<file path="config.mk">
export PLATFORM = ihp-sg13g2
export DESIGN_NAME = rx_frame_manager
export DESIGN_NICKNAME = d
export VERILOG_FILES = /design/src/rtl/rx_frame_manager.sv
export SDC_FILE = /design/constraint.sdc
export NUM_CORES = 1
export LEC_CHECK = 0
export ABC_CLOCK_PERIOD_IN_PS = 4000
export BUFFER_PORTS_ARGS = -buffer_cell sg13g2_buf_2
export CORE_UTILIZATION = 60
export CTS_CLUSTER_DIAMETER = 50
export DETAILED_ROUTE_END_ITERATION = 16
export PLACE_DENSITY_LB_ADDON = 0.12
export SYNTH_ARGS = -nofsm -noshare
export SYNTH_HDL_FRONTEND = slang
export SYNTH_SLANG_ARGS = --single-unit
</file>
<file path="constraint.sdc">
create_clock -name clk -period 4 [get_ports clk]
set_input_delay 0.8 -clock clk [delete_from_list [all_inputs] [get_ports clk]]
set_output_delay 0.8 -clock clk [all_outputs]
set_load 0.01 [all_outputs]
</file>
<file path="src/rtl/rx_frame_manager.sv">
// Receive-side frame manager: classifies decoded frames, buffers accepted ones in a
// first-word-fall-through FIFO, schedules ACK/NAK requests and keeps saturating statistics.
module rx_frame_manager #(
   parameter int PAYLOAD_W = 128,
   parameter int ID_W      = 2,
   parameter int DEPTH     = 4,
   parameter int CNT_W     = 8,
   parameter bit BCAST_EN  = 1'b1
) (
   input  logic                     clk,
   input  logic                     rst,
   input  logic [ID_W-1:0]          my_id,
   input  logic                     frame_valid,
   input  logic                     crc_error,
   input  logic [ID_W-1:0]          dest_id,
   input  logic [ID_W-1:0]          src_id,
   input  logic [PAYLOAD_W-1:0]     payload,
   input  logic                     rd_en,
   output logic                     out_valid,
   output logic [ID_W-1:0]          out_src,
   output logic                     out_bcast,
   output logic [PAYLOAD_W-1:0]     out_payload,
   output logic [$clog2(DEPTH):0]   buf_count,
   output logic                     ack_req,
   output logic                     ack_nak,
   output logic [ID_W-1:0]          ack_dest,
   input  logic                     ack_gnt,
   output logic                     ack_lost,
   input  logic                     clr_stats,
   output logic [CNT_W-1:0]         cnt_ok,
   output logic [CNT_W-1:0]         cnt_crc,
   output logic [CNT_W-1:0]         cnt_addr,
   output logic [CNT_W-1:0]         cnt_ovf
);

   localparam int AW = $clog2(DEPTH);
   localparam int CW = AW + 1;

   typedef enum logic {IDLE, REQ} state_t;

   function automatic logic [CNT_W-1:0] sat_inc(input logic [CNT_W-1:0] v);
      return (&v) ? v : v + CNT_W'(1);
   endfunction

   logic                 fv_q;
   logic                 evt, addr_me, bcast, match, pop, full, push;
   logic                 inc_ok, inc_crc, inc_addr, inc_ovf;
   logic                 ack_ev, ack_ev_nak;
   logic [AW-1:0]        rd_ptr, wr_ptr;
   logic [CW-1:0]        count;
   logic [PAYLOAD_W-1:0] mem_payload [DEPTH];
   logic [ID_W-1:0]      mem_src     [DEPTH];
   logic                 mem_bcast   [DEPTH];
   state_t               state;

   // Event detection and classification
   always_comb begin
      evt        = frame_valid & ~fv_q;
      addr_me    = (dest_id == my_id);
      // A frame addressed to this node by its own ID is unicast even if that ID is all-ones.
      bcast      = BCAST_EN && (&dest_id) && !addr_me;
      match      = addr_me || bcast;
      pop        = rd_en && (count != '0);
      full       = (count == CW'(DEPTH)) && !pop;
      push       = 1'b0;
      inc_ok     = 1'b0;
      inc_crc    = 1'b0;
      inc_addr   = 1'b0;
      inc_ovf    = 1'b0;
      ack_ev     = 1'b0;
      ack_ev_nak = 1'b0;
      if (evt) begin
         if (crc_error) begin
            inc_crc    = 1'b1;
            ack_ev     = addr_me;
            ack_ev_nak = 1'b1;
         end else if (!match) begin
            inc_addr   = 1'b1;
         end else if (!full) begin
            push       = 1'b1;
            inc_ok     = 1'b1;
            ack_ev     = !bcast;
         end else begin
            inc_ovf    = 1'b1;
            ack_ev     = !bcast;
            ack_ev_nak = 1'b1;
         end
      end
   end

   // Frame buffer
   always_ff @(posedge clk) begin
      if (rst) begin
         fv_q   <= 1'b0;
         rd_ptr <= '0;
         wr_ptr <= '0;
         count  <= '0;
         for (int i = 0; i < DEPTH; i++) begin
            mem_payload[i] <= '0;
            mem_src[i]     <= '0;
            mem_bcast[i]   <= 1'b0;
         end
      end else begin
         fv_q <= frame_valid;
         if (push) begin
            mem_payload[wr_ptr] <= payload;
            mem_src[wr_ptr]     <= src_id;
            mem_bcast[wr_ptr]   <= bcast;
            wr_ptr              <= wr_ptr + AW'(1);
         end
         if (pop)
            rd_ptr <= rd_ptr + AW'(1);
         case ({push, pop})
            2'b10:   count <= count + CW'(1);
            2'b01:   count <= count - CW'(1);
            default: count <= count;
         endcase
      end
   end

   assign out_valid   = (count != '0);
   assign out_payload = mem_payload[rd_ptr];
   assign out_src     = mem_src[rd_ptr];
   assign out_bcast   = mem_bcast[rd_ptr];
   assign buf_count   = count;

   // Statistics counters: clear beats a coincident increment
   always_ff @(posedge clk) begin
      if (rst || clr_stats) begin
         cnt_ok   <= '0;
         cnt_crc  <= '0;
         cnt_addr <= '0;
         cnt_ovf  <= '0;
      end else begin
         if (inc_ok)   cnt_ok   <= sat_inc(cnt_ok);
         if (inc_crc)  cnt_crc  <= sat_inc(cnt_crc);
         if (inc_addr) cnt_addr <= sat_inc(cnt_addr);
         if (inc_ovf)  cnt_ovf  <= sat_inc(cnt_ovf);
      end
   end

   // Ack request FSM
   always_ff @(posedge clk) begin
      if (rst) begin
         state    <= IDLE;
         ack_req  <= 1'b0;
         ack_nak  <= 1'b0;
         ack_dest <= '0;
         ack_lost <= 1'b0;
      end else begin
         case (state)
            IDLE: begin
               if (ack_ev) begin
                  state    <= REQ;
                  ack_req  <= 1'b1;
                  ack_nak  <= ack_ev_nak;
                  ack_dest <= src_id;
               end
            end
            REQ: begin
               if (ack_gnt) begin
                  if (ack_ev) begin
                     ack_nak  <= ack_ev_nak;
                     ack_dest <= src_id;
                  end else begin
                     state   <= IDLE;
                     ack_req <= 1'b0;
                  end
               end else if (ack_ev) begin
                  ack_lost <= 1'b1;
               end
            end
            default: begin
               state   <= IDLE;
               ack_req <= 1'b0;
            end
         endcase
         if (clr_stats)
            ack_lost <= 1'b0;
      end
   end

endmodule

</file>
<file path="ihp-sg13g2_excerpts/config.mk">
# Excerpt of ihp-sg13g2/config.mk
# A value set with ?= is a default, which the design's own settings replace.
export DONT_USE_CELLS += \
sg13g2_lgcp_1 \
sg13g2_sighold \
sg13g2_slgcp_1 \
sg13g2_dfrbp_2
export IO_PLACER_V ?= Metal2
export IO_PLACER_H ?= Metal3
export CORE_MARGIN ?= 17.5
export PLACE_DENSITY ?= 0.65
export MIN_ROUTING_LAYER    ?= Metal2
export MAX_ROUTING_LAYER    ?= Metal5
</file>
<file path="ihp-sg13g2_excerpts/tech.lef">
# Excerpt of ihp-sg13g2/lef/sg13g2_tech.lef
LAYER Metal2
  TYPE ROUTING ;
  DIRECTION VERTICAL ;
  PITCH 0.48 ;
  WIDTH 0.20 ;
END Metal2
LAYER Metal3
  TYPE ROUTING ;
  DIRECTION HORIZONTAL ;
  PITCH 0.42 ;
  WIDTH 0.20 ;
END Metal3
LAYER Metal4
  TYPE ROUTING ;
  DIRECTION VERTICAL ;
  PITCH 0.48 ;
  WIDTH 0.20 ;
END Metal4
LAYER Metal5
  TYPE ROUTING ;
  DIRECTION HORIZONTAL ;
  PITCH 0.42 ;
  WIDTH 0.20 ;
END Metal5
# Excerpt of ihp-sg13g2/lef/sg13g2_stdcell.lef
SITE CoreSite
  CLASS CORE ;
  SIZE 0.48 BY 3.78 ;
END CoreSite
</file>
<file path="ihp-sg13g2_excerpts/setRC.tcl">
# Excerpt of ihp-sg13g2/setRC.tcl
# Resistance in kohm and capacitance in pF, per um of wire. Final timing uses extracted values instead.
set_layer_rc -layer Metal2 -resistance 2.53519E-03 -capacitance 1.69121E-04
set_layer_rc -layer Metal3 -resistance 1.54329E-03 -capacitance 1.82832E-04
set_layer_rc -layer Metal4 -resistance 6.31424E-04 -capacitance 1.66454E-04
set_layer_rc -layer Metal5 -resistance 6.84051E-04 -capacitance 8.57431E-05
set_wire_rc -signal -resistance 2.07259E-03 -capacitance 1.73072E-04
set_wire_rc -clock -resistance 2.48603E-03 -capacitance 1.44812E-04
</file>
<file path="ihp-sg13g2_excerpts/cells.lib">
/* Parts of the Liberty data used for synthesis and timing (excerpt, values as in the source).
   Cells: for some kinds of gate, the type with the most total area after synthesis of run 1. Some
   cells of the worst setup path after synthesis of run 1 are included. Some of that path's arcs
   have their delay table, with only the index points near the path's slews and loads. Where several
   tables fit an arc's edges, the slowest sets its delay; tables that set no delay on this path are
   left out. Everything else is left out. */
/* ihp-sg13g2/lib/sg13g2_stdcell_typ_1p20V_25C.lib */
library (sg13g2_stdcell_typ_1p20V_25C) {
  delay_model : table_lookup;
  capacitive_load_unit (1,pf);
  leakage_power_unit : "1pW";
  time_unit : "1ns";
  voltage_unit : "1V";
  input_threshold_pct_fall : 50;
  input_threshold_pct_rise : 50;
  nom_temperature : 25;
  nom_voltage : 1.2;
  output_threshold_pct_fall : 50;
  output_threshold_pct_rise : 50;
  slew_lower_threshold_pct_fall : 20;
  slew_lower_threshold_pct_rise : 20;
  slew_upper_threshold_pct_fall : 80;
  slew_upper_threshold_pct_rise : 80;
  operating_conditions (sg13g2_stdcell_typ_1p20V_25C) {
    process : 1;
    temperature : 25;
    voltage : 1.2;
  }
  lu_table_template (TIMING_DELAY_7x7ds1) {
    variable_1 : input_net_transition;
    variable_2 : total_output_net_capacitance;
  }
  cell (sg13g2_a21o_1) {
    area : 12.7008;
    pin (X) {
      direction : "output";
      function : "((A1*A2)+B1)";
      timing () {
        related_pin : "A2";
        timing_sense : positive_unate;
        timing_type : combinational;
        when : "!B1";
        cell_rise (TIMING_DELAY_7x7ds1) {
          index_1 ("0.0186, 0.0966");
          index_2 ("0.001, 0.0234");
          values ( \
            "0.0846909, 0.155278", \
            "0.117911, 0.188922" \
          );
        }
      }
    }
    pin (A1) {
      direction : "input";
      capacitance : 0.00271758;
    }
    pin (A2) {
      direction : "input";
      capacitance : 0.00280734;
    }
    pin (B1) {
      direction : "input";
      capacitance : 0.00263163;
    }
  }
  cell (sg13g2_buf_4) {
    area : 14.5152;
    pin (X) {
      direction : "output";
      function : "A";
      timing () {
        related_pin : "A";
        timing_sense : positive_unate;
        timing_type : combinational;
        cell_fall (TIMING_DELAY_7x7ds1) {
          index_1 ("0.0186, 0.0966, 0.174");
          index_2 ("0.001, 0.0936");
          values ( \
            "0.0624446, 0.126646", \
            "0.0998451, 0.165055", \
            "0.124525, 0.191821" \
          );
        }
      }
    }
    pin (A) {
      direction : "input";
      capacitance : 0.00370215;
    }
  }
  cell (sg13g2_dfrbpq_1) {
    area : 48.9888;
    cell_leakage_power : 510.516;
    pin (Q) {
      direction : "output";
      function : "IQ";
    }
    pin (CLK) {
      direction : "input";
      capacitance : 0.00276968;
    }
    pin (D) {
      direction : "input";
      capacitance : 0.00141962;
    }
    pin (RESET_B) {
      direction : "input";
      capacitance : 0.00508666;
    }
    ff (IQ,IQN) {
      clear : "RESET_B'";
      clocked_on : "CLK";
      next_state : "D";
    }
  }
  cell (sg13g2_mux2_1) {
    area : 18.144;
    pin (X) {
      direction : "output";
      function : "(!S*A0)+(S*A1)";
      timing () {
        related_pin : "S";
        timing_sense : negative_unate;
        timing_type : combinational;
        when : "(A0 * !A1)";
        cell_rise (TIMING_DELAY_7x7ds1) {
          index_1 ("0.0186, 0.0966, 0.174");
          index_2 ("0.001, 0.0234");
          values ( \
            "0.115562, 0.184804", \
            "0.148863, 0.218209", \
            "0.169573, 0.238893" \
          );
        }
      }
    }
    pin (A0) {
      direction : "input";
      capacitance : 0.00278055;
    }
    pin (A1) {
      direction : "input";
      capacitance : 0.00288461;
    }
    pin (S) {
      direction : "input";
      capacitance : 0.00505031;
    }
  }
  cell (sg13g2_mux4_1) {
    area : 38.1024;
    cell_leakage_power : 464.975;
    pin (X) {
      direction : "output";
      function : "(A0*(!S0*!S1))+(A1*(S0*!S1))+(A2*(!S0*S1))+(A3*(S0*S1))";
    }
    pin (A0) {
      direction : "input";
      capacitance : 0.0027824;
    }
    pin (A1) {
      direction : "input";
      capacitance : 0.00275974;
    }
    pin (A2) {
      direction : "input";
      capacitance : 0.00278105;
    }
    pin (A3) {
      direction : "input";
      capacitance : 0.00284281;
    }
    pin (S0) {
      direction : "input";
      capacitance : 0.00824878;
    }
    pin (S1) {
      direction : "input";
      capacitance : 0.00501805;
    }
  }
  cell (sg13g2_nand2b_2) {
    area : 14.5152;
    pin (Y) {
      direction : "output";
      function : "!(!A_N*B)";
      timing () {
        related_pin : "A_N";
        timing_sense : positive_unate;
        timing_type : combinational;
        cell_rise (TIMING_DELAY_7x7ds1) {
          index_1 ("0.0186, 0.0966");
          index_2 ("0.001, 0.0468, 0.078");
          values ( \
            "0.0679004, 0.13623, 0.179769", \
            "0.107314, 0.176272, 0.219833" \
          );
        }
      }
    }
    pin (A_N) {
      direction : "input";
      capacitance : 0.00219968;
    }
    pin (B) {
      direction : "input";
      capacitance : 0.00561566;
    }
  }
  cell (sg13g2_nand4_1) {
    area : 10.8864;
    pin (Y) {
      direction : "output";
      function : "!(A*B*C*D)";
      timing () {
        related_pin : "B";
        timing_sense : negative_unate;
        timing_type : combinational;
        cell_fall (TIMING_DELAY_7x7ds1) {
          index_1 ("0.0186, 0.0966");
          index_2 ("0.001, 0.0234");
          values ( \
            "0.0712232, 0.249198", \
            "0.0971045, 0.281225" \
          );
        }
      }
    }
    pin (A) {
      direction : "input";
      capacitance : 0.00287103;
    }
    pin (B) {
      direction : "input";
      capacitance : 0.00301034;
    }
    pin (C) {
      direction : "input";
      capacitance : 0.00302907;
    }
    pin (D) {
      direction : "input";
      capacitance : 0.00299934;
    }
  }
  cell (sg13g2_o21ai_1) {
    area : 9.072;
    cell_leakage_power : 126.64;
    pin (Y) {
      direction : "output";
      function : "!((A1+A2)*B1)";
    }
    pin (A1) {
      direction : "input";
      capacitance : 0.00337155;
    }
    pin (A2) {
      direction : "input";
      capacitance : 0.0033406;
    }
    pin (B1) {
      direction : "input";
      capacitance : 0.00320963;
    }
  }
  cell (sg13g2_or4_1) {
    area : 14.5152;
    pin (X) {
      direction : "output";
      function : "(A+B+C+D)";
      timing () {
        related_pin : "D";
        timing_sense : positive_unate;
        timing_type : combinational;
        cell_fall (TIMING_DELAY_7x7ds1) {
          index_1 ("0.0186, 0.0966, 0.174");
          index_2 ("0.001, 0.0234");
          values ( \
            "0.140717, 0.227439", \
            "0.166576, 0.253652", \
            "0.190548, 0.278023" \
          );
        }
      }
    }
    pin (A) {
      direction : "input";
      capacitance : 0.00258785;
    }
    pin (B) {
      direction : "input";
      capacitance : 0.00249715;
    }
    pin (C) {
      direction : "input";
      capacitance : 0.00246439;
    }
    pin (D) {
      direction : "input";
      capacitance : 0.00238229;
    }
  }
}
</file>
Cells and area after synthesis of run 1, for the excerpt's cell types
Instances and area: dfrbpq_1 (count 572, area of all instances 28021.6 µm²); mux4_1 (count 131, area of all instances 4991.4 µm²); mux2_1 (count 272, area of all instances 4935.2 µm²); o21ai_1 (count 280, area of all instances 2540.2 µm²); buf_4 (count 22, area of all instances 319.3 µm²); nand4_1 (count 15, area of all instances 163.3 µm²); a21o_1 (count 5, area of all instances 63.5 µm²); nand2b_2 (count 2, area of all instances 29.0 µm²); or4_1 (count 2, area of all instances 29.0 µm²); types not in the excerpt (31) (count 1186, area of all instances 10401.9 µm²); total (count 2487, area of all instances 51494.4 µm²).

Cell delays on the worst setup path before layout of run 1
OpenSTA, ideal clock, no wires.

Kind: input-to-reg. Arrival at the input port: 0.8000 ns.

Arcs: buf_8 (pins A to X, transitions rise to rise, input slew 0.0000 ns, load 0.0114 pF, arc delay 0.0509 ns, arrival at the output 0.8509 ns); nand2b_2 (pins A_N to Y, transitions rise to rise, input slew 0.0184 ns, load 0.0119 pF, arc delay 0.0841 ns, arrival at the output 0.9350 ns); a21o_1 (pins A2 to X, transitions rise to rise, input slew 0.0420 ns, load 0.0039 pF, arc delay 0.1037 ns, arrival at the output 1.0387 ns); buf_4 (pins A to X, transitions rise to rise, input slew 0.0321 ns, load 0.0207 pF, arc delay 0.0942 ns, arrival at the output 1.1330 ns); nand4_1 (pins B to Y, transitions rise to fall, input slew 0.0384 ns, load 0.0036 pF, arc delay 0.0982 ns, arrival at the output 1.2311 ns); buf_4 (pins A to X, transitions fall to fall, input slew 0.0819 ns, load 0.0150 pF, arc delay 0.1026 ns, arrival at the output 1.3338 ns); or4_1 (pins D to X, transitions fall to fall, input slew 0.0286 ns, load 0.0036 pF, arc delay 0.1539 ns, arrival at the output 1.4877 ns); buf_4 (pins A to X, transitions fall to fall, input slew 0.0438 ns, load 0.0380 pF, arc delay 0.1004 ns, arrival at the output 1.5880 ns); buf_16 (pins A to X, transitions fall to fall, input slew 0.0440 ns, load 0.1224 pF, arc delay 0.0969 ns, arrival at the output 1.6849 ns); buf_16 (pins A to X, transitions fall to fall, input slew 0.0392 ns, load 0.0500 pF, arc delay 0.0817 ns, arrival at the output 1.7666 ns); mux2_1 (pins S to X, transitions fall to rise, input slew 0.0259 ns, load 0.0014 pF, arc delay 0.1200 ns, arrival at the output 1.8866 ns).

Arrival time: 1.8866 ns. Data required time: 3.8819 ns. Path slack: 1.9953 ns.

==> summary.md, run 1 <==
| Metric | Value |
|---|---|
| Status | complete, but fails checks |
| Failing checks | max-fanout violations |
| Critical path launch point type | register |
| Worst Path Required | ~3.2 ns |
| Critical path capture point type | output port |
| Num CTS Buffers | 111 |
| Vias | between 20000 and 25000 |
| Max Clock Skew | 0.0158 ns |
| Min-delay src | mem_payload[3][117]$_DFFE_PP_ |
| Final hold viol count | 0 |
| CTS Hold Bufs | 0 |
| Final WL | 103 mm |
| CTS tree | built |
| Diodes inserted | 0 |
| Initial core utilization | between 60% and 70% |
| Final setup viols | 0 |
| Worst-path fanout max | 8 |
| Worst reg2reg path startpoint | buf_count[2]$_SDFFE_PP0P_ |
| Seq/Total Area, Yosys | approximately 54% |
| Fmax | ~350 MHz |
| Postcts setup bufs | 0 |
| Max-fanout violation count | 1 |
| Reg clk slew, reported paths | approximately 0.02 ns |
| WL Metal2 | around 56 mm |
| First-pass GRT wire length | 159 mm |
| Max-cap violations | 0 |
| Width of the die | 328 µm |
| Gr usage total | between 10% and 20% |
| Tapcells | 0 |
| Post-Synthesis Cell Area | between 0.05 and 0.06 mm² |
| Die area | 0.108 mm² |
| Grt ovf | 0 |
| Place WS | 0.845 ns |
| Routed Antenna Nets | 0 |
| Relative slew slack | about four fifths |
| Cells after Synth | around 2500 |
| Avg WL per Cell | ~29 µm |
| Crit Path Class | reg2out |
| Setup tns final | 0 ns |
| Setup ws final | about 1.1 ns |
| Drt pass-1 iters | 5 |
| Crit share post-route | a little over 70% |
| Vias/cell | approximately 5.8 |
| Routed length on Metal3 | ~45 mm |
| Final HPWL DP | ~78 mm |
| Fin. max-slew vios | 0 |
| Port Buf Inserts | ~310 |
| Share of layout cells above drive strength 1 | 14.0% |
| Remaining DRCs | 0 |
| Die height | ~330 µm |
| Core Region | 0.0851 mm² |
| RSZ-0062 raised after global routing | no |
| Initial antenna violation count | 0 |
| DRT iter0 DRCs | just under 1000 |
| Final Wtd Congestion | roughly 0.54 |
| Area growth, synth to finish | 23.8% |
| Overall power | 15200 µW |
| Synth unique cells | 40 |
| Fin crit period | roughly 2.9 ns |
| Max clock buf depth | 3 |
| VDD IR-drop max | around 0.0052 V |
| # rows | a little under 80 |
| Vias in the first global route | around 22000 |
| Synth Register Bits | ~570 |
| Number of fillers in the final layout | approximately 3400 |
| H-tree levels | 4 |
| PD cells | ~240 mW/mm² |
| Min-Delay Path Class | reg2reg |
| I/O Pins | 313 |
| Critical path arrival | 2.09 ns |
| Worst Max-Slew Pin Slew | 0.544 ns |
| YS warnings | 1 |
| Syn Area/Cell | between 20 and 25 µm² |
| Tightest hold margin | about 0.3 ns |
| Clock root cell | buf_16 |
| Leak pwr | ~1.8 µW |
| Clock Latency Late Sink | roughly 0.35 ns |
| Nets | about 3700 |
| Largest net degree at the start of global routing | 17 |
| Metal4 routed WL | approximately 2.3 mm |
| PostCTS Resize Cnt | 0 |
| Sinks on Clock Net | about 570 |
-- cell type report --
| cell class | count | area, µm² | area share [%] |
|---|---|---|---|
| sequential | 572 | 28000 | 44.0 |
| timing repair buffer | 582 | 4860 | 7.62 |
| tie | 572 | 4150 | 6.51 |
| inverter | 278 | 1510 | 2.37 |
| clock buffer | 132 | 5660 | 8.88 |
| clock inverter | 46 | 341 | 0.535 |
| multi-input combinational | 1403 | 19200 | 30.1 |
-- worst max-delay path, stage by stage, from the launching register on --
cell	delay [ns]
dfrbpq_1	0.39
buf_2	0.26
buf_1	0.28
buf_1	0.37
mux4_1	0.33
buf_2	0.10
-- final timing paths --
| path | to | slack [ns] | depth (start not counted) |
|---|---|---|---|
| worst min register to register | mem_payload[3][117]$_DFFE_PP_ | 0.29 | 2 |
| worst max register to register | mem_payload[2][112]$_SDFFCE_PN0P_ | 1.56 | 8 |
| worst max-delay path | out_payload[103] | 1.11 | 5 |
| worst min-delay path | mem_payload[3][117]$_DFFE_PP_ | 0.29 | 2 |
-- power by group --
part,switching [µW],internal (µW),total (µW)
sequential,23.7,7830,7850
clock,2030,4570,6610
combinational,369,384,754
total,2430,12800,15200
-- metrics by stage --
| step | utilization, % | instance area [µm²] | std cells |
|---|---|---|---|
| finish | 74.9 | 63800 | 3585 |
| floorplan | - | 55600 | 3058 |
| global route | 74.9 | 63800 | 3585 |
| detailed placement | 67.9 | 57700 | 3407 |
| CTS | 74.9 | 63800 | 3585 |
| global placement | 67.9 | 57700 | 3407 |
-- placed cells by master, fill, tap and decap left out, types with 4 or more instances in the layout --
| cell | Yosys | routed |
|---|---|---|
| a21o_1 | 5 | 5 |
| xnor2_1 | 5 | 5 |
| nor3_1 | 13 | 13 |
| inv_1 | 278 | 296 |
| mux4_1 | 131 | 131 |
| inv_2 | 0 | 17 |
| or3_1 | 4 | 4 |
| nor2_1 | 27 | 27 |
| nor2b_1 | 268 | 268 |
| buf_16 | 8 | 117 |
| nand4_1 | 15 | 15 |
| mux2_1 | 272 | 272 |
| tiehi | 1 | 572 |
| buf_1 | 124 | 249 |
| and4_1 | 11 | 11 |
| inv_4 | 0 | 11 |
| nand3_1 | 277 | 277 |
| dfrbpq_1 | 572 | 572 |
| nand2_1 | 16 | 16 |
| buf_8 | 31 | 16 |
| a21oi_1 | 26 | 26 |
| buf_2 | 48 | 329 |
| xor2_1 | 5 | 5 |
| o21ai_1 | 280 | 280 |
| and2_1 | 12 | 12 |
| nand2b_1 | 10 | 10 |
-- state kept, by name, summed over array words and instances (netlist names), named ones only --
name and count:
mem_src 8, wr_ptr 2, ack_req 1, ack_lost 1, cnt_ok 8, buf_count 3
mem_payload 512, ack_dest 2, rd_ptr 2, cnt_crc 8, mem_bcast 4, ack_nak 1
cnt_ovf 8, cnt_addr 8, state 1, fv_q 1
-- cells by family after synthesis --
kind of cell    count (synthesis)  share of synthesized area, %
other cells                     1                        0.0141
simple gates                  673                          12.1
mux                           403                          19.3
compound gates                317                          5.68
buf+inv                       511                          8.28
xor+xnor                       10                         0.282
flops                         572                          54.4
-- cells in the mapped netlist --
master      n  area (µm²)
a21o_1      5        63.5
a21oi_1    26         236
a21oi_2     2        29.0
a221oi_1    3        43.5
a22oi_1     1        10.8
and2_1     12         109
and3_1      3        38.1
and3_2      1        12.7
and4_1     11         160
buf_1     124         900
buf_16      8         363
buf_2      48         435
buf_4      22         319
buf_8      31         731
dfrbpq_1  572       28000
inv_1     278        1510
mux2_1    272        4940
mux4_1    131        4990
nand2_1    16         116
nand2_2     1        10.9
nand2b_1   10        90.7
nand2b_2    2        29.0
nand3_1   277        2510
nand3b_1    3        38.1
nand4_1    15         163
nor2_1     27         196
nor2_2      1        10.9
nor2b_1   268        2430
nor2b_2     1        12.7
nor3_1     13         118
nor3_2      1        16.3
nor4_1      3        32.7
nor4_2      1        21.8
o21ai_1   280        2540
or2_1       1        9.07
or3_1       4        50.8
or4_1       2        29.0
tiehi       1        7.26
xnor2_1     5        72.6
xor2_1      5        72.6
-- per-layer routing --
metal | global-route usage, % | share of wire, % | vias up
Metal1 | - | - | 10700
Metal3 | 19.6 | 44 | 384
Metal4 | 0.217 | 2.3 | 7
Metal5 | 0 | 0.049 | -
Metal2 | 30.8 | 54 | 9545
(Power assumes the default switching activity.)
==> run 2, diff against run 1 <==
ABC_CLOCK_PERIOD_IN_PS = 2830   (was 4000)
CORE_UTILIZATION = 59   (was 60)
clock period = 2.83 ns   (was 4 ns; I/O delays follow)
==> run 2 against run 1 <==
- register-to-register slack got worse by 0.78 ns
- die area increased by 1.5%
- non-clock buffer count increased by 27
- via count increased by 0.45%
- worst setup slack got worse by 0.61 ns
- power increased by 44%
- routed wire length increased by 1.4%
- flip-flop and latch count unchanged
- utilization increased by 0.094 points
- cell area increased by 0.95%
- highest routed layer is now Metal4
- the run still ends with max-fanout violations unresolved
- global-route usage about the same
==> summary.md, run 2 (synthesized netlist as in run 1, its figures left out) <==
| Metric | Value |
|---|---|
| Fin area | roughly 0.064 mm² |
| PostCTS Resize Cnt | 0 |
| Routed Antenna Nets | 0 |
| Die height | 330 µm |
| Max clock buf depth | 3 |
| Drt pass-1 iters | 4 |
| DRT iter0 DRCs | approximately 1100 |
| Comb power frac | roughly 5.0% |
| I/O Pins | 313 |
| Inst Count DP | 3434 |
| Core Region | about 0.086 mm² |
| Number of fillers in the final layout | roughly 3400 |
| Largest net degree at the start of global routing | 17 |
| Width of the die | 330 µm |
| Hold endpoint | mem_payload[3][111]$_DFFE_PP_ |
| Clock root cell | buf_16 |
| Setup tns final | 0 ns |
| Sequential cell fraction of total power | between 50% and 60% |
| Leak pwr | 1.80 µW |
| Worst reg2reg path startpoint | buf_count[0]$_SDFFE_PP0P_ |
| Post-placement cell area | a little under 0.06 mm² |
| Vias in the first global route | ~22000 |
| # rows | 77 |
| Metal2 usage | just over 30% |
| CTS tree | built |
| Most frequent cells in the layout | 572 x dfrbpq_1, 572 x tiehi, 346 x buf_2, 293 x inv_1, 280 x o21ai_1 |
| Top reg by flops | mem_payload |
| Reg clk slew, reported paths | 0.02 ns |
| Postcts setup bufs | 0 |
| Final core utilization | around three quarters |
| Relative slew slack | 77.7% |
| Gr usage total | 12.4% |
| Nets | 3690 |
| Share of layout cells above drive strength 1 | 14.8% |
| Remaining DRCs | 0 |
| Final hold viol count | 0 |
| Sw Pwr | around 3500 µW |
| Avg WL per Cell | between 20 and 30 µm |
| WL Metal2 | 56.0 mm |
| H-tree levels | 4 |
| Critical path capture point type | output port |
| Sw Share | between 10% and 20% |
| Worst-path fanout max | 7 |
| Final WL | 104 mm |
| Crit Path Class | reg2out |
| Critical path arrival | between 1.5 and 2 ns |
| Vias/cell | between 5 and 6 |
| Clock share of power | 44.3% |
| Clock Latency Late Sink | around 0.34 ns |
| VDD IR-drop max | around 0.0070 V |
| Reg2Reg Depth | 7 |
| Fin. max-slew vios | 0 |
| Crit share post-route | a little over 80% |
| Diodes inserted | 0 |
| Critical path launch point type | register |
| Failing checks | max-fanout violations |
| Max-fanout violation count | 1 |
| Largest register FFs | between 500 and 600 |
| Sinks on Clock Net | 572 |
| Port Buf Inserts | approximately 310 |
| CTS Hold Bufs | 0 |
| Max-cap violations | 0 |
| Worst Path Required | about 2.3 ns |
| Num CTS Buffers | 113 |
| Post-Layout Cell Count | approximately 3600 |
| Area growth, synth to finish | 25.0% |
| Routed length on Metal3 | between 40 and 50 mm |
| Vias | ~21000 |
| Metal4 routed WL | 2.63 mm |
| Worst R2R Setup Slack | around 0.78 ns |
| Initial antenna violation count | 0 |
| Tapcells | 0 |
| Die area | around 0.11 mm² |
| First-pass GRT wire length | approximately 160 mm |
| Max Clock Skew | approximately 0.010 ns |
| Layer with the highest usage | Metal2 |
| Min-Delay Path Class | reg2reg |
| Final HPWL DP | between 70 and 80 mm |
| Fin crit period | approximately 2.3 ns |
| GR Layer Usage Metal4 | less than 1% |
| Initial core utilization | between 60% and 70% |
| Final Wtd Congestion | between 0.5 and 0.6 |
| Reg2reg end | mem_payload[2][61]$_SDFFCE_PN0P_ |
| Min-delay src | mem_payload[3][111]$_DFFE_PP_ |
| Tightest hold margin | around 0.29 ns |
| Final setup viols | 0 |
| Status | complete, but fails checks |
| PD cells | about 340 mW/mm² |
| Fmax | between 400 and 500 MHz |
| RSZ-0062 raised after global routing | no |
| GRT Metal3 Usage | between 15 and 20% |
| Worst Max-Slew Pin Slew | 0.559 ns |
| Power Internal | 18400 µW |
| Hold depth | 2 |
| Grt ovf | 0 |
==> run 2: changes by cell type in the layout (fill, tap and decap cells not counted), sizes merged <==
cell,previous run,this run
buf,714,749
inv,324,319
==> run 2: worst max-delay path: stages (launching register included) <==
cell	delay, ns
dfrbpq_1	0.37
buf_2	0.25
buf_1	0.34
mux4_1	0.35
buf_2	0.11
==> run 2: area by class of cell <==
type	count	area (µm²)	area share [%]
Tie cell	572	4150	6.45
Multi-Input combinational cell	1403	19200	29.8
Clock buffer	140	5960	9.26
Clock inverter	41	303	0.471
Timing Repair Buffer	609	5200	8.09
Inverter	278	1510	2.35
Sequential cell	572	28000	43.5
==> run 2: power groups by stage <==
stage / combinational, µW / clock (µW) / sequential, µW
global route: 1160 / 10000 / 11100
finish: 1080 / 9690 / 11100
global placement: 1050 / 0 / 11200
floorplan: 784 / 0 / 11200
detailed placement: 1070 / 0 / 11200
CTS: 1070 / 9740 / 11100
==> run 2: per-layer routing <==
layer,up-vias,part of all wire (%)
Metal4,0,2.5
Metal1,10700,-
Metal3,352,44
Metal5,-,0
Metal2,9615,54
==> run 2: worst max path at each step <==
stage                                        end
3_5_place_dp    mem_payload[2][96]$_SDFFCE_PN0P_
5_1_grt                         out_payload[127]
2_1_floorplan  mem_payload[0][100]$_SDFFCE_PN0P_
6_report                        out_payload[127]
3_3_place_gp    mem_payload[2][96]$_SDFFCE_PN0P_
4_1_cts                          out_payload[25]
==> run 2: stage by stage <==
stage          worst slack (ns)  power, µW
2_1_floorplan              1.06      11900
4_1_cts                   0.417      21900
6_report                  0.501      21900
3_5_place_dp              0.280      12200
3_3_place_gp              0.335      12200
5_1_grt                   0.360      22300
==> run 3, diff against run 2 <==
ABC_AREA = 1   (was unset)
ABC_CLOCK_PERIOD_IN_PS = 1940   (was 2830)
CORE_UTILIZATION = 53   (was 59)
clock period = 1.94 ns   (was 2.83 ns; I/O delays follow)
==> run 3 against run 2 <==
- highest routed layer unchanged
- critical endpoint is now out_payload[28]
- the run still ends with max-fanout violations unresolved
- register-to-register slack lost 0.59 ns
- routed wire length grew 5.1%
- first-iteration DRC count grew 12%
- combinational power grew to 3.0 times the previous value
- clock skew grew 0.0020 ns
- critical path depth grew 3
==> summary.md, run 3 <==
| Metric | Value |
|---|---|
| Most frequent cells in the layout | 572 x tiehi, 571 x dfrbpq_1, 537 x o21ai_1, 534 x nand2_1, 499 x inv_1 |
| Final WL | about 110 mm |
| Vias | around 24000 |
| Vias/cell | 5.38 |
| Syn Area/Cell | between 15 and 20 µm² |
| Grt ovf | 0 |
| First-pass GRT wire length | approximately 170 mm |
| Area growth, synth to finish | 28.0% |
| VDD IR-drop max | 0.0143 V |
| Worst reg2reg path startpoint | buf_count[1]$_SDFFE_PP0P_ |
| Worst-path fanout max | 8 |
| Post-Layout Cell Count | 4448 |
| Nets | 4522 |
| Vias in the first global route | about 25000 |
| Fin. max-slew vios | 0 |
| Clock Latency Late Sink | approximately 0.35 ns |
| Max clock buf depth | 3 |
| Inst Count DP | approximately 4300 |
| Post-Synthesis Cell Area | roughly 0.05 mm² |
| Sequential cell fraction of total power | around half |
| Sw Pwr | between 6000 and 7000 µW |
| Num CTS Buffers | 110 |
| Number of fillers in the final layout | roughly 4700 |
| Diodes inserted | 0 |
| Sw Share | between 15 and 20% |
| Max-cap violations | 0 |
| Die area | 0.117 mm² |
| Worst Path Required | 1.55 ns |
| Critical path launch point type | register |
| Synth area leader | dfrbpq_1 |
| Crit Path Class | reg2out |
| Max-fanout violation count | 1 |
| Clock share of power | a little over two fifths |
| Reg2reg end | mem_payload[2][64]$_SDFFCE_PN0P_ |
| Final Wtd Congestion | 0.520 |
| Leak pwr | between 2 and 2.5 µW |
| Share of the synthesized area in the top cell type | a little under three fifths |
| H-tree levels | 4 |
| Drt pass-1 iters | 5 |
| Critical path arrival | 1.41 ns |
| Max Clock Skew | between 0.01 and 0.015 ns |
| Core Region | 0.0941 mm² |
| PD cells | 521 mW/mm² |
| Dominant cell by count in the synthesized netlist | dfrbpq_1 |
| Hold depth | 3 |
| Hold endpoint | fv_q$_SDFF_PP0_ |
| Top reg by flops | mem_payload |
| DRT iter0 DRCs | between 1000 and 1500 |
| Synth Register Bits | roughly 570 |
| Worst R2R Setup Slack | roughly 0.19 ns |
| Sinks on Clock Net | roughly 570 |
| Min-Delay Path Class | in2reg |
| Initial antenna violation count | 0 |
| Critical path capture point type | output port |
| Share of layout cells above drive strength 1 | between 10% and 20% |
| Min-delay src | frame_valid |
| Top_reg_cell synth | dfrbpq_1 |
| I/O Pins | approximately 310 |
| # rows | 81 |
| Avg WL per Cell | ~25 µm |
| Reg2Reg Depth | 12 |
| Largest net degree at the start of global routing | 17 |
| Die height | 343 µm |
| Synth area leaders | dfrbpq_1 56%, o21ai_1 9.7%, nand2_1 7.7%, nand3_1 5.7%, inv_1 5.2% |
| Post-placement cell area | slightly below 0.06 mm² |
| Clock root cell | buf_16 |
| Power Internal | roughly 27000 µW |
| Fmax | between 500 and 600 MHz |
| Failing checks | max-fanout violations |
| Status | complete, but fails checks |
| Width of the die | between 300 and 400 µm |
| Fin area | between 0.06 and 0.07 mm² |
| Fin crit period | approximately 1.8 ns |
| Comb power frac | about a tenth |
| Final HPWL DP | around 85 mm |
| CTS tree | built |
| Initial core utilization | 53.4% |
| Gr usage total | approximately an eighth |
| Reg clk slew, reported paths | approximately 0.020 ns |
| Synth unique cells | 25 |
| Tapcells | 0 |
| Routed Antenna Nets | 0 |
| Seq/Total Area, Yosys | a little under three fifths |
| Most common cell after layout, fill and taps aside | tiehi |
| Remaining DRCs | 0 |
| Relative slew slack | around 88% |
| YS warnings | 1 |
| Crit share post-route | just over 90% |
| Cells after Synth | 3229 |
| Final hold viol count | 0 |
| Largest register FFs | about 510 |
| Worst Max-Slew Pin Slew | approximately 0.29 ns |
| Synth cell count leaders | 572 x dfrbpq_1, 537 x o21ai_1, 534 x nand2_1, 482 x inv_1, 314 x nand3_1 |
| Port Buf Inserts | 312 |
| Final setup viols | 0 |
-- run 3: power groups by stage --
| stage | Combinational [µW] | Clock, µW | Sequential [µW] |
|---|---|---|---|
| 3_3_place_gp | 3110 | 0 | 16400 |
| 3_5_place_dp | 3130 | 0 | 16400 |
| 2_1_floorplan | 1630 | 0 | 16400 |
| 5_1_grt | 3630 | 14400 | 16300 |
| 6_report | 3260 | 13900 | 16300 |
| 4_1_cts | 3180 | 14000 | 16300 |
-- run 3: cell families after synthesis --
logic type	count (synthesis)	share of synthesized area, %
buf+inv	738	11.0
simple gates	952	15.1
compound gates	959	17.8
flops	572	55.8
other cells	1	0.0145
xor+xnor	7	0.202
-- run 3: cell type report --
type / count / area (µm²) / share of cell area (%)
clock buffer: 134 / 5820 / 9.06
sequential: 572 / 28000 / 43.6
tie: 572 / 4150 / 6.46
multi-input combinational: 1918 / 16700 / 25.9
timing repair buffer: 723 / 6610 / 10.3
inverter: 484 / 2640 / 4.11
clock inverter: 45 / 323 / 0.503
-- run 3: per-layer routing --
| metal | routed length (µm) | GRT usage, % |
|---|---|---|
| Metal3 | 48800 | 19.7 |
| Metal5 | 0 | 0 |
| Metal2 | 58000 | 29.5 |
| Metal4 | 2880 | 0.101 |
-- run 3: metrics by stage --
step / TNS (ns) / util (%) / total power, µW / hold WS [ns] / worst slack, ns
2_1_floorplan: 0 / - / 18000 / 0.271 / 0.443
3_3_place_gp: 0 / 61.5 / 19500 / 0.284 / 0.0435
3_5_place_dp: -0.0361 / 61.5 / 19500 / 0.287 / -0.0139
4_1_cts: 0 / 68.1 / 33400 / 0.154 / 0.00327
5_1_grt: -0.000137 / 68.3 / 34400 / 0.136 / -0.000137
6_report: 0 / 68.3 / 33500 / 0.211 / 0.145
-- run 3: worst max path at each step --
stage / start / end / slack (ns)
after global placement: dest_id[0] / mem_payload[3][80]$_DFFE_PP_ / 0.04
after global routing: register / out_payload[81] / -0.0001
after floorplan: dest_id[0] / mem_payload[1][11]$_SDFFCE_PN0P_ / 0.44
final: register / out_payload[28] / 0.14
after detailed placement: dest_id[0] / mem_payload[3][66]$_DFFE_PP_ / -0.01
after CTS: register / out_payload[31] / 0.003
-- run 3: critical path, cell delays in order (launching register included) --
cell      delay, ns
dfrbpq_1       0.18
inv_1          0.07
buf_4          0.15
buf_1          0.16
buf_2          0.15
nand2_1        0.07
a22oi_1        0.15
buf_2          0.13
-- run 3: repair_timing --
| action | in CTS | in global routing |
|---|---|---|
| setup buffers | 0 | 1 |
| hold buffers | 0 | 0 |
| gates resized for setup | 26 | 50 |
| endpoints found under the setup margin | 102 | 104 |
| pin swaps | 1 | 6 |
